### src/rtl/hzd_pkg.sv
// Shared types and helpers for the hazard scoreboard.
// Register addresses are carried zero-extended to REG_MAX_W bits.
package hzd_pkg;

  localparam int REG_MAX_W = 8;
  localparam int SEL_RF    = 0;

  typedef struct packed {
    logic                 valid;
    logic                 wr_en;
    logic [REG_MAX_W-1:0] wr_reg;
    logic                 is_load;
  } hzd_entry_t;

  function automatic int sel_w(input int n_stages);
    return $clog2(n_stages + 1);
  endfunction

  function automatic int sel_of_stage(input int k);
    return k + 1;
  endfunction

endpackage

### src/rtl/hzd_match.sv
// Youngest-match priority encoder for one read port.
// Reports forward select, hit stage and whether the hit is an unready load.
module hzd_match
  import hzd_pkg::*;
#(
  parameter int N_STAGES = 3,
  parameter int LOAD_RDY = 1,
  parameter int SEL_W    = sel_w(N_STAGES)
) (
  input  hzd_entry_t [N_STAGES-1:0] ent,
  input  logic                      rd_en,
  input  logic [REG_MAX_W-1:0]      rd_reg,
  output logic [SEL_W-1:0]          sel,
  output logic                      hit,
  output logic [SEL_W-1:0]          stage,
  output logic                      load_hzd
);

  // Scan oldest to youngest so the lowest index is written last and wins.
  always_comb begin
    sel      = SEL_W'(SEL_RF);
    hit      = 1'b0;
    stage    = '0;
    load_hzd = 1'b0;
    for (int k = N_STAGES - 1; k >= 0; k--) begin
      if (rd_en && ent[k].valid && ent[k].wr_en &&
          (ent[k].wr_reg == rd_reg)) begin
        sel      = SEL_W'(sel_of_stage(k));
        hit      = 1'b1;
        stage    = SEL_W'(k);
        load_hzd = ent[k].is_load && (k < LOAD_RDY);
      end
    end
  end

endmodule

### src/rtl/hazard_scoreboard.sv
// Hazard, forwarding and load-use stall unit in ID.
// Define HZD_PERF_EN to add saturating stall_cnt / flush_cnt outputs.
module hazard_scoreboard
  import hzd_pkg::*;
#(
  parameter int DATA_W      = 16,
  parameter int REG_W       = 4,
  parameter int N_STAGES    = 3,
  parameter int LOAD_RDY    = 1,
  parameter int FLUSH_DEPTH = 1,
  parameter int SEL_W       = sel_w(N_STAGES)
) (
  input  logic                       clk,
  input  logic                       rst,
  input  logic                       id_valid,
  input  logic                       id_rd_en1,
  input  logic                       id_rd_en2,
  input  logic [REG_W-1:0]           id_rd_reg1,
  input  logic [REG_W-1:0]           id_rd_reg2,
  input  logic [DATA_W-1:0]          id_rf_data1,
  input  logic [DATA_W-1:0]          id_rf_data2,
  input  logic                       id_wr_en,
  input  logic [REG_W-1:0]           id_wr_reg,
  input  logic                       id_is_load,
  input  logic                       pipe_adv,
  input  logic                       flush,
  input  logic [N_STAGES*DATA_W-1:0] stage_data,
  output logic [DATA_W-1:0]          fwd_data1,
  output logic [DATA_W-1:0]          fwd_data2,
  output logic [SEL_W-1:0]           fwd_sel1,
  output logic [SEL_W-1:0]           fwd_sel2,
  output logic                       stall
`ifdef HZD_PERF_EN
  ,
  output logic [31:0]                stall_cnt,
  output logic [31:0]                flush_cnt
`endif
);

  hzd_entry_t [N_STAGES-1:0] ent;
  hzd_entry_t                new_ent;

  logic             hit1, hit2;
  logic             lh1, lh2;
  logic [SEL_W-1:0] stage1, stage2;

  hzd_match #(
    .N_STAGES (N_STAGES),
    .LOAD_RDY (LOAD_RDY),
    .SEL_W    (SEL_W)
  ) u_match1 (
    .ent      (ent),
    .rd_en    (id_rd_en1),
    .rd_reg   (REG_MAX_W'(id_rd_reg1)),
    .sel      (fwd_sel1),
    .hit      (hit1),
    .stage    (stage1),
    .load_hzd (lh1)
  );

  hzd_match #(
    .N_STAGES (N_STAGES),
    .LOAD_RDY (LOAD_RDY),
    .SEL_W    (SEL_W)
  ) u_match2 (
    .ent      (ent),
    .rd_en    (id_rd_en2),
    .rd_reg   (REG_MAX_W'(id_rd_reg2)),
    .sel      (fwd_sel2),
    .hit      (hit2),
    .stage    (stage2),
    .load_hzd (lh2)
  );

  assign stall = id_valid && !flush && (lh1 || lh2);

  always_comb begin
    fwd_data1 = id_rf_data1;
    fwd_data2 = id_rf_data2;
    for (int k = 0; k < N_STAGES; k++) begin
      if (hit1 && (stage1 == SEL_W'(k)))
        fwd_data1 = stage_data[k*DATA_W +: DATA_W];
      if (hit2 && (stage2 == SEL_W'(k)))
        fwd_data2 = stage_data[k*DATA_W +: DATA_W];
    end
  end

  always_comb begin
    new_ent         = '0;
    new_ent.valid   = id_valid && !stall && !flush;
    new_ent.wr_en   = id_wr_en;
    new_ent.wr_reg  = REG_MAX_W'(id_wr_reg);
    new_ent.is_load = id_is_load;
  end

  // A flush kills the youngest entries whether they move or hold.
  always_ff @(posedge clk) begin
    if (rst) begin
      ent <= '0;
    end else if (pipe_adv) begin
      for (int k = 1; k < N_STAGES; k++) begin
        ent[k] <= ent[k-1];
        if (flush && ((k - 1) < FLUSH_DEPTH))
          ent[k].valid <= 1'b0;
      end
      ent[0] <= new_ent;
    end else if (flush) begin
      for (int k = 0; k < N_STAGES; k++) begin
        if (k < FLUSH_DEPTH)
          ent[k].valid <= 1'b0;
      end
    end
  end

`ifdef HZD_PERF_EN
  always_ff @(posedge clk) begin
    if (rst) begin
      stall_cnt <= '0;
      flush_cnt <= '0;
    end else begin
      if (stall && pipe_adv && (stall_cnt != '1))
        stall_cnt <= stall_cnt + 32'd1;
      if (flush && (flush_cnt != '1))
        flush_cnt <= flush_cnt + 32'd1;
    end
  end
`endif

endmodule

### config.mk
export PLATFORM = asap7
export DESIGN_NAME = hazard_scoreboard
export DESIGN_NICKNAME = d
export VERILOG_FILES = /design/src/rtl/hzd_pkg.sv /design/src/rtl/hzd_match.sv /design/src/rtl/hazard_scoreboard.sv
export SDC_FILE = /design/constraint.sdc
export NUM_CORES = 1
export LEC_CHECK = 0
export BUFFER_PORTS_ARGS = -buffer_cell BUFx4_ASAP7_75t_R
export CORE_MARGIN = 1.2
export CORE_UTILIZATION = 36
export CORNER = TC
export CTS_CLUSTER_DIAMETER = 25
export CTS_CLUSTER_SIZE = 10
export DETAILED_ROUTE_END_ITERATION = 8
export PLACE_DENSITY = 0.75
export SETUP_SLACK_MARGIN = 30.0
export SLEW_MARGIN = 20
export SYNTH_ARGS = -nofsm -noshare
export SYNTH_HDL_FRONTEND = slang
export SYNTH_HIERARCHICAL = 1
export SYNTH_MINIMUM_KEEP_SIZE = 0
export SYNTH_SLANG_ARGS = --single-unit
### constraint.sdc
# times in ps, capacitances in fF
create_clock -name clk -period 390 [get_ports clk]
set_input_delay 58.5 -clock clk [delete_from_list [all_inputs] [get_ports clk]]
set_output_delay 58.5 -clock clk [all_outputs]
set_load 1 [all_outputs]
Yosys cells after proc, flatten, opt, wreduce, memory -nomap -nowiden:

Cells that the tools add are included.

* register bits: 19
* bits of input ports: 101
* output and inout bits: 37
* logic and storage cells: 81

* eq/ne operators: 10
* muxes and demuxes: 28
* reductions and logical operators: 33

Operator list (number)
* $mux 16: 6
* $logic_and 1x1->1: 28
* $eq 4x4->1: 6
* $mux 2: 12
* $mux 1: 10
* $eq 2x1->1 const B: 2
* $eq 2x2->1 const B: 2
* $logic_not 2->1: 2
* $logic_not 1->1: 2
* $logic_or 1x1->1: 1

Depth between registers and ports, before layout:

Gate-level depths: netlist of run 1.

* depth in word-level cells: 11
* mapped depth: 10
* mapped depth without buffers: 8

Cells and area by module:

Netlist of run 1, hierarchy kept.

By module, submodules not included
* hazard_scoreboard: times used 1, cells each 249, area each 27.906 µm², seq. area each 6.124 µm²
* hzd_match: times used 2, cells each 49, area each 6.401 µm², seq. area each 0.000 µm²

Worst setup path before layout of run 1:

No wires, ideal clock.

* path kind: register -> output
* start point: register ent[12] (netlist name)
* end point: output fwd_data2[11]
* arrival time: 323.6 ps
* required time: 331.5 ps
* slack: 7.9 ps
* cell stages (with the launch flop): 10
* cell sequence: DFFHQNx1 -> INVx1 -> XOR2x2 -> OR4x1 -> OR3x1 -> OA211x2 -> INVx2 -> BUFx2 -> OR3x1 -> OA222x2

* cells in the longest elaborated chain, start to end: 9
* elaborated cells between the ends (all ways): 15
* classes of those cells: eq/ne: 3; mux: 7; reduce/logical: 5

Ends and longest elaborated chain
* $eq 4x4->1 (*): RTL line hzd_match.sv:27 `(ent[k].wr_reg == rd_reg)) begin`
* $logic_and 1x1->1 (*): RTL line hzd_match.sv:26 `if (rd_en && ent[k].valid && ent[k].wr_en &&`
* $mux 2 (*) (2 in series): RTL line hzd_match.sv:26
* via stage2[1]: RTL line hazard_scoreboard.sv:45 `logic [SEL_W-1:0] stage1, stage2;`
* $logic_not 2->1: RTL line hazard_scoreboard.sv:83 `if (hit2 && (stage2 == SEL_W'(k)))`
* $logic_and 1x1->1: RTL line hazard_scoreboard.sv:83
* $mux 16 (2 in series): RTL line hazard_scoreboard.sv:83
* $mux 16 (*): RTL line hazard_scoreboard.sv:83
* end, declared: RTL line hazard_scoreboard.sv:29 `output logic [DATA_W-1:0] fwd_data2,`

The timed path passes the listed nets; every way through them passes the cells marked *.

Worst setup path after layout of run 1:

* start point: register ent[14] (netlist name)
* end point: output fwd_data1[2]

* cells in the longest elaborated chain, start to end: 9
* elaborated cells between the ends (all ways): 15
* classes of those cells: eq/ne: 3; mux: 7; reduce/logical: 5

Ends and longest elaborated chain
* $eq 4x4->1 (*): RTL line hzd_match.sv:27
* $logic_and 1x1->1 (*): RTL line hzd_match.sv:26
* $mux 2 (*) (2 in series): RTL line hzd_match.sv:26
* via stage1[0]: RTL line hazard_scoreboard.sv:45
* $logic_not 2->1: RTL line hazard_scoreboard.sv:81 `if (hit1 && (stage1 == SEL_W'(k)))`
* $logic_and 1x1->1: RTL line hazard_scoreboard.sv:81
* $mux 16 (2 in series): RTL line hazard_scoreboard.sv:81
* $mux 16 (*): RTL line hazard_scoreboard.sv:81
* end, declared: RTL line hazard_scoreboard.sv:28 `output logic [DATA_W-1:0] fwd_data1,`

Marks and branches as above.

==> flow_metrics.py, run 1 <==
metrics = {
    "yosys": {
        "syn_area_per_cell_um2": 0.117,
        "synth_warnings": 34,
        "synthCells": 339,
        "synth_area_um2": 39.6,
    },
    "global_routing": {
        "grt_pass1_wl_um": 1880,
        "grt_busiest_layer": "M2",
        "grt_pass1_vias": 3918,
        "track_usage_pct": 8.58,
        "grt_use_m2_pct": 19.8,
        "overflow": 0,
        "grtUsagem3_pct": 17.4,
        "grt_max_degree": 28,
        "use_m4_pct": 2.95,
    },
    "die": {
        "core_area_um2": 107,
        "start_util_pct": 37.1,
        "die_x_um": 12.9,
        "die_y_um": 12.9,
        "io_pins": 138,
        "row_count": 38,
        "die_area_um2": 166,
    },
    "sta": {
        "setup_viol": 32,
        "timing.slew.headroom_pct": 67.5,
        "layout_setup_ws_ps": -63.3,
        "rsz0062_at_grt": "yes",
        "tightest_slew_ps": 104,
        "finalHoldViolCount": 0,
        "maxSlewViolCount": 0,
        "worst_clock_skew_ps": 4.49,
        "fin_crit_ps": 453,
        "post-route-period-util_pct": 116,
        "max_freq_mhz": 2210,
    },
    "critical_path": {
        "regToRegSetupSlack_ps": 119,
        "r2r-start": "ent[1]",
        "required_ps": 332,
        "critPathArrivalTime_ps": 395,
        "reg2reg_depth": 9,
        "critPathLaunchType": "flop",
        "r2r-end": "ent[10]",
        "crit_path_end_kind": "primary output",
        "worstSetupPathType": "flop to primary output",
        "cp_max_fo": 7,
    },
    "placement": {
        "routabilityCongestion": 0.523,
        "dpl_cell_area_um2": 59.5,
        "dp.final_hpwl_um": 1020,
        "dp.cells": 615,
        "port_buffers": 137,
    },
    "cells_and_area": {
        "areaGrowthSynthToFinish_pct": 61.0,
        "final_cells": 630,
        "design_area_um2": 63.8,
        "reg.largest.list": "ent (19)",
        "fin_nets": 656,
        "nFillCells": 569,
        "regArea_um2": 5.54,
        "largest_register_ffs": 19,
        "n_antenna_cell": 0,
        "multiInputGateArea_um2": 31.6,
        "regMostFlops": "ent",
        "drive_gt1_share_pct": 61.6,
    },
    "pwr": {
        "p_int_uw": 168,
        "p_clk_share_pct": 23.8,
        "power_frac_comb_pct": 48.7,
        "p_sw_share_pct": 26.2,
        "ir_worst_vdd_uv": 1830,
        "pwr-share-seq_pct": 27.5,
        "p_leak_nw": 67.6,
        "power_switching_uw": 59.7,
        "power_density_nw_per_um2": 3580,
    },
    "drt": {
        "via_per_inst": 6.51,
        "ant_nets": 0,
        "dr.first_iter.drc_count": 69,
        "drt_wl_total_um": 1240,
        "routedWlPerCell_um": 1.96,
        "dr.pass1.iters": 4,
        "vias": 4100,
        "drc": 0,
    },
    "clocking": {
        "cts_buffers": 3,
        "clockBufferDepth": 2,
        "insertion_delay_ps": 49,
        "cts_tree": "done",
        "clk_pin_slew_ps": 40,
        "cts_root_buffer": "BUFx2",
        "htree_levels": 1,
        "cts_sinks": 19,
    },
    "worst_hold_path": {
        "worstHoldPathType": "primary input to flop",
        "hold_end": "ent[1]",
        "hold_depth": 2,
        "min_from": "id_wr_reg[0]",
    },
    "run_status": {
        "failed_checks": "setup timing",
        "outcome": "finished, violations left",
    },
    "run": {
        "cap_violations": 0,
    },
}
## power by group through the flow
stage	Sequential [mW]	Clock, mW	Combinational, mW
floorplan	0.0656	0	0.0562
global placement	0.0652	0	0.104
detailed placement	0.0652	0	0.105
CTS	0.0628	0.0542	0.109
global route	0.0630	0.0561	0.116
finish	0.0627	0.0543	0.111
## cells in the final DEF, fill, tap and decap left out, types with 3 or more instances in the layout
master	count
BUFx4	103
TIELOx1	50
AO21x1	45
BUFx6f	42
OA211x2	34
BUFx3	32
XOR2x2	24
INVx1	23
AND2x2	21
NAND2x1	21
XNOR2x2	20
OA222x2	19
DFFHQNx1	19
OR4x1	15
AND2x4	13
AND3x1	12
OR3x1	9
INVx2	7
NOR2x1	5
BUFx4f	5
NAND2x2	4
NOR3x1	4
AND4x1	4
OA21x2	3
BUFx2	3
## routing by layer
layer / vias to the layer above / wire length [um]
M1: 1622 / -
M2: 2108 / 433
M3: 327 / 573
M4: 43 / 187
M5: 0 / 40
M6: 0 / 0
M7: - / 0
## through the flow
step	setup TNS, ps	utilization (%)	setup WS, ps	hold slack, ps	power (mW)
floorplan	0	-	21.2	75.6	0.122
global placement	-688	55.6	-22.3	79.1	0.169
detailed placement	-758	55.6	-25.3	78.8	0.170
CTS	-1956	58.8	-66.0	42.5	0.226
global route	-2346	59.7	-78.7	39.7	0.235
finish	-1928	59.7	-63.3	41.8	0.228
## what timing repair did
item                                    in CTS  in global routing
hold buffers                                 0                  0
pin swaps                                   31                 17
endpoints found under the setup margin      33                 36
gates resized for setup                     77                 19
gates cloned                                 3                  2
setup buffers                                4                  2
hold endpoints to repair                     0                  0
## layout make-up
cell class / count / area share [%]
timing repair buffer: 182 / 31.4
tie: 50 / 3.43
tap: 76 / 3.47
clock buffer: 4 / 1.03
sequential: 19 / 8.69
inverter: 32 / 2.49
multi-input combinational: 267 / 49.5
## how the worst max path moves through the flow
stage	start	end	slack (ps)
6_report	ent[14]	fwd_data1[2]	-63
5_1_grt	ent[12]	fwd_data1[8]	-79
4_1_cts	ent[12]	fwd_data1[2]	-66
3_5_place_dp	id_rd_reg2[2]	fwd_data2[6]	-25
3_3_place_gp	id_rd_reg1[3]	fwd_data1[0]	-22
2_1_floorplan	ent[14]	fwd_data2[10]	21
## critical path, cell delays in order, from the launching register on
cell and delay, ps:
DFFHQNx1 64, INVx2 18, XOR2x2 29, OR4x1 40, BUFx3 22, NOR3x1 13, OA21x2 43, BUFx6f 30
AND2x4 20, AO21x1 15, OA222x2 35, BUFx6f 17
(Power assumes the default switching activity.)
==> run 2: changes to the inputs <==
--- a/config.mk
+++ b/config.mk
@@ -5,7 +5,7 @@
 export SDC_FILE = /design/constraint.sdc
 export NUM_CORES = 1
 export LEC_CHECK = 0
-export BUFFER_PORTS_ARGS = -buffer_cell BUFx4_ASAP7_75t_R
+export BUFFER_PORTS_ARGS = -buffer_cell BUFx3_ASAP7_75t_R
 export CORE_MARGIN = 1.2
 export CORE_UTILIZATION = 36
 export CORNER = TC
==> flow_metrics.py, run 2 (synthesis gave the netlist of run 1 again) <==
metrics = {
    "run_status": {
        "outcome": "finished, violations left",
        "failed_checks": "setup timing",
    },
    "critical_path": {
        "crit_path_frequent_cell": "OA211x2",
        "critPathMaxStageDelay_ps": 64,
        "crit_path_end_kind": "primary output",
        "critPathArrivalTime_ps": 391,
        "cp_slowest_cell": "DFFHQNx1",
        "cp_max_fo": 11,
        "cp_cell_sequence": "INVx2 > XOR2x2 > OR4x1 > OR3x1 > OA211x2 > NAND2x2 > BUFx6f > AO21x1 > OA211x2 > BUFx3",
        "critPathLaunchType": "flop",
        "worstSetupPathType": "flop to primary output",
        "required_ps": 332,
    },
    "pwr": {
        "p_clk_share_pct": 24.6,
        "finalPower_uw": 218,
        "p_int_uw": 159,
        "power_density_nw_per_um2": 3660,
        "power_frac_comb_pct": 46.5,
        "p_sw_share_pct": 26.7,
        "power_switching_uw": 58.1,
        "ir_worst_vdd_uv": 1940,
        "pwr-share-seq_pct": 28.9,
        "p_leak_nw": 59.8,
    },
    "drt": {
        "drc": 0,
        "ant_nets": 0,
        "dr.pass1.iters": 4,
        "routedWlPerCell_um": 1.96,
        "drt_wl_total_um": 1220,
        "vias": 4117,
        "dr.first_iter.drc_count": 111,
        "via_per_inst": 6.63,
    },
    "cells_and_area": {
        "final_cells": 621,
        "drive_gt1_share_pct": 62.2,
        "areaGrowthSynthToFinish_pct": 50.0,
        "reg.largest.list": "ent (19)",
        "final_common_cell": "BUFx3",
        "layout_common_cells": "161 x BUFx3, 50 x TIELOx1, 45 x AO21x1, 34 x OA211x2, 27 x AND2x2",
        "fin_util_pct": 55.6,
        "regMostFlops": "ent",
        "fin_nets": 647,
        "n_antenna_cell": 0,
        "largest_register_ffs": 19,
    },
    "sta": {
        "post-route-period-util_pct": 115,
        "rsz0062_at_grt": "yes",
        "layout_setup_ws_ps": -59.3,
        "finalHoldViolCount": 0,
        "tightest_slew_ps": 104,
        "maxSlewViolCount": 0,
        "max_freq_mhz": 2230,
        "fin_crit_ps": 449,
        "worst_clock_skew_ps": 5.23,
        "setup_viol": 32,
        "timing.slew.headroom_pct": 67.5,
    },
    "clocking": {
        "clk_pin_slew_ps": 39,
        "cts_sinks": 19,
        "insertion_delay_ps": 49,
        "cts_buffers": 3,
        "cts_tree": "done",
        "htree_levels": 1,
        "cts_root_buffer": "BUFx2",
        "hold_buffers": 0,
        "clockBufferDepth": 2,
    },
    "placement": {
        "dp.cells": 605,
        "pre_cts_ws_ps": -27.6,
        "dp.final_hpwl_um": 989,
        "routabilityCongestion": 0.497,
        "port_buffers": 137,
    },
    "die": {
        "die_y_um": 12.9,
        "die_area_um2": 166,
        "start_util_pct": 37.1,
        "row_count": 38,
        "core_area_um2": 107,
        "die_x_um": 12.9,
        "io_pins": 138,
    },
    "global_routing": {
        "overflow": 0,
        "grt_pass1_vias": 3924,
        "grt_max_degree": 28,
        "grt_pass1_wl_um": 1880,
        "track_usage_pct": 8.54,
    },
    "worst_hold_path": {
        "worstHoldPathType": "primary input to flop",
    },
    "run": {
        "cap_violations": 0,
    },
}
[run 2: power groups by stage]
stage / Sequential (mW) / Clock, mW / Combinational (mW)
6_report: 0.0629 / 0.0535 / 0.101
5_1_grt: 0.0632 / 0.0559 / 0.106
4_1_cts: 0.0629 / 0.0538 / 0.0996
3_5_place_dp: 0.0652 / 0 / 0.0979
3_3_place_gp: 0.0652 / 0 / 0.0969
2_1_floorplan: 0.0656 / 0 / 0.0562
[run 2: metal layers]
| metal | share of wire (%) | GRT usage [%] | wire length (um) | up-vias |
|---|---|---|---|---|
| M1 | - | - | - | 1606 |
| M7 | 0 | 0 | 0 | - |
| M6 | 0 | 0 | 0 | 0 |
| M5 | 3.9 | 1.97 | 47 | 0 |
| M2 | 35 | 18.5 | 424 | 2128 |
| M4 | 15 | 2.87 | 186 | 48 |
| M3 | 46 | 17.9 | 562 | 335 |
[run 2: worst max-delay path: cells and delay by family (launching register included)]
| kind | cells | cell delay (ps) |
|---|---|---|
| AND/OR/NAND/NOR | 3 | 95 |
| flip-flops | 1 | 64 |
| AO/OA/AOI/OAI | 3 | 94 |
| XOR/XNOR | 1 | 28 |
| buffers and inverters | 3 | 59 |
[run 2: timing repair]
action / in CTS / in global routing
endpoints found under the setup margin: 32 / 33
pin swaps: 29 / 14
cloned: 5 / 0
resized for setup: 22 / 7
setup buffers: 4 / 3
[run 2: path summary, 6_finish.rpt]
check,start,to,slack [ps],cells after the start
setup reg to reg,ent[1],ent[10],125,9
setup / recovery,ent[14],fwd_data2[8],-59,10
hold / removal,id_wr_reg[2],ent[3],33,2
hold reg to reg,ent[32],ent[32],79,2
[run 2: per-stage QoR]
stage | setup TNS [ps] | instance area (um2) | hold WS, ps
global placement | -489 | 56.6 | 79.5
global route | -2157 | 59.4 | 29.5
CTS | -1789 | 58.9 | 32.8
finish | -1800 | 59.4 | 33.3
detailed placement | -604 | 56.6 | 80.1
floorplan | 0 | 42.0 | 75.6
[run 2: layout make-up]
type | count | area [um2]
Multi-Input combinational cell | 269 | 31.7
Sequential cell | 19 | 5.54
Tap cell | 76 | 2.22
Inverter | 32 | 1.65
Tie cell | 50 | 2.19
Timing Repair Buffer | 171 | 15.5
Fill cell | 553 | 47.5
Clock buffer | 4 | 0.656
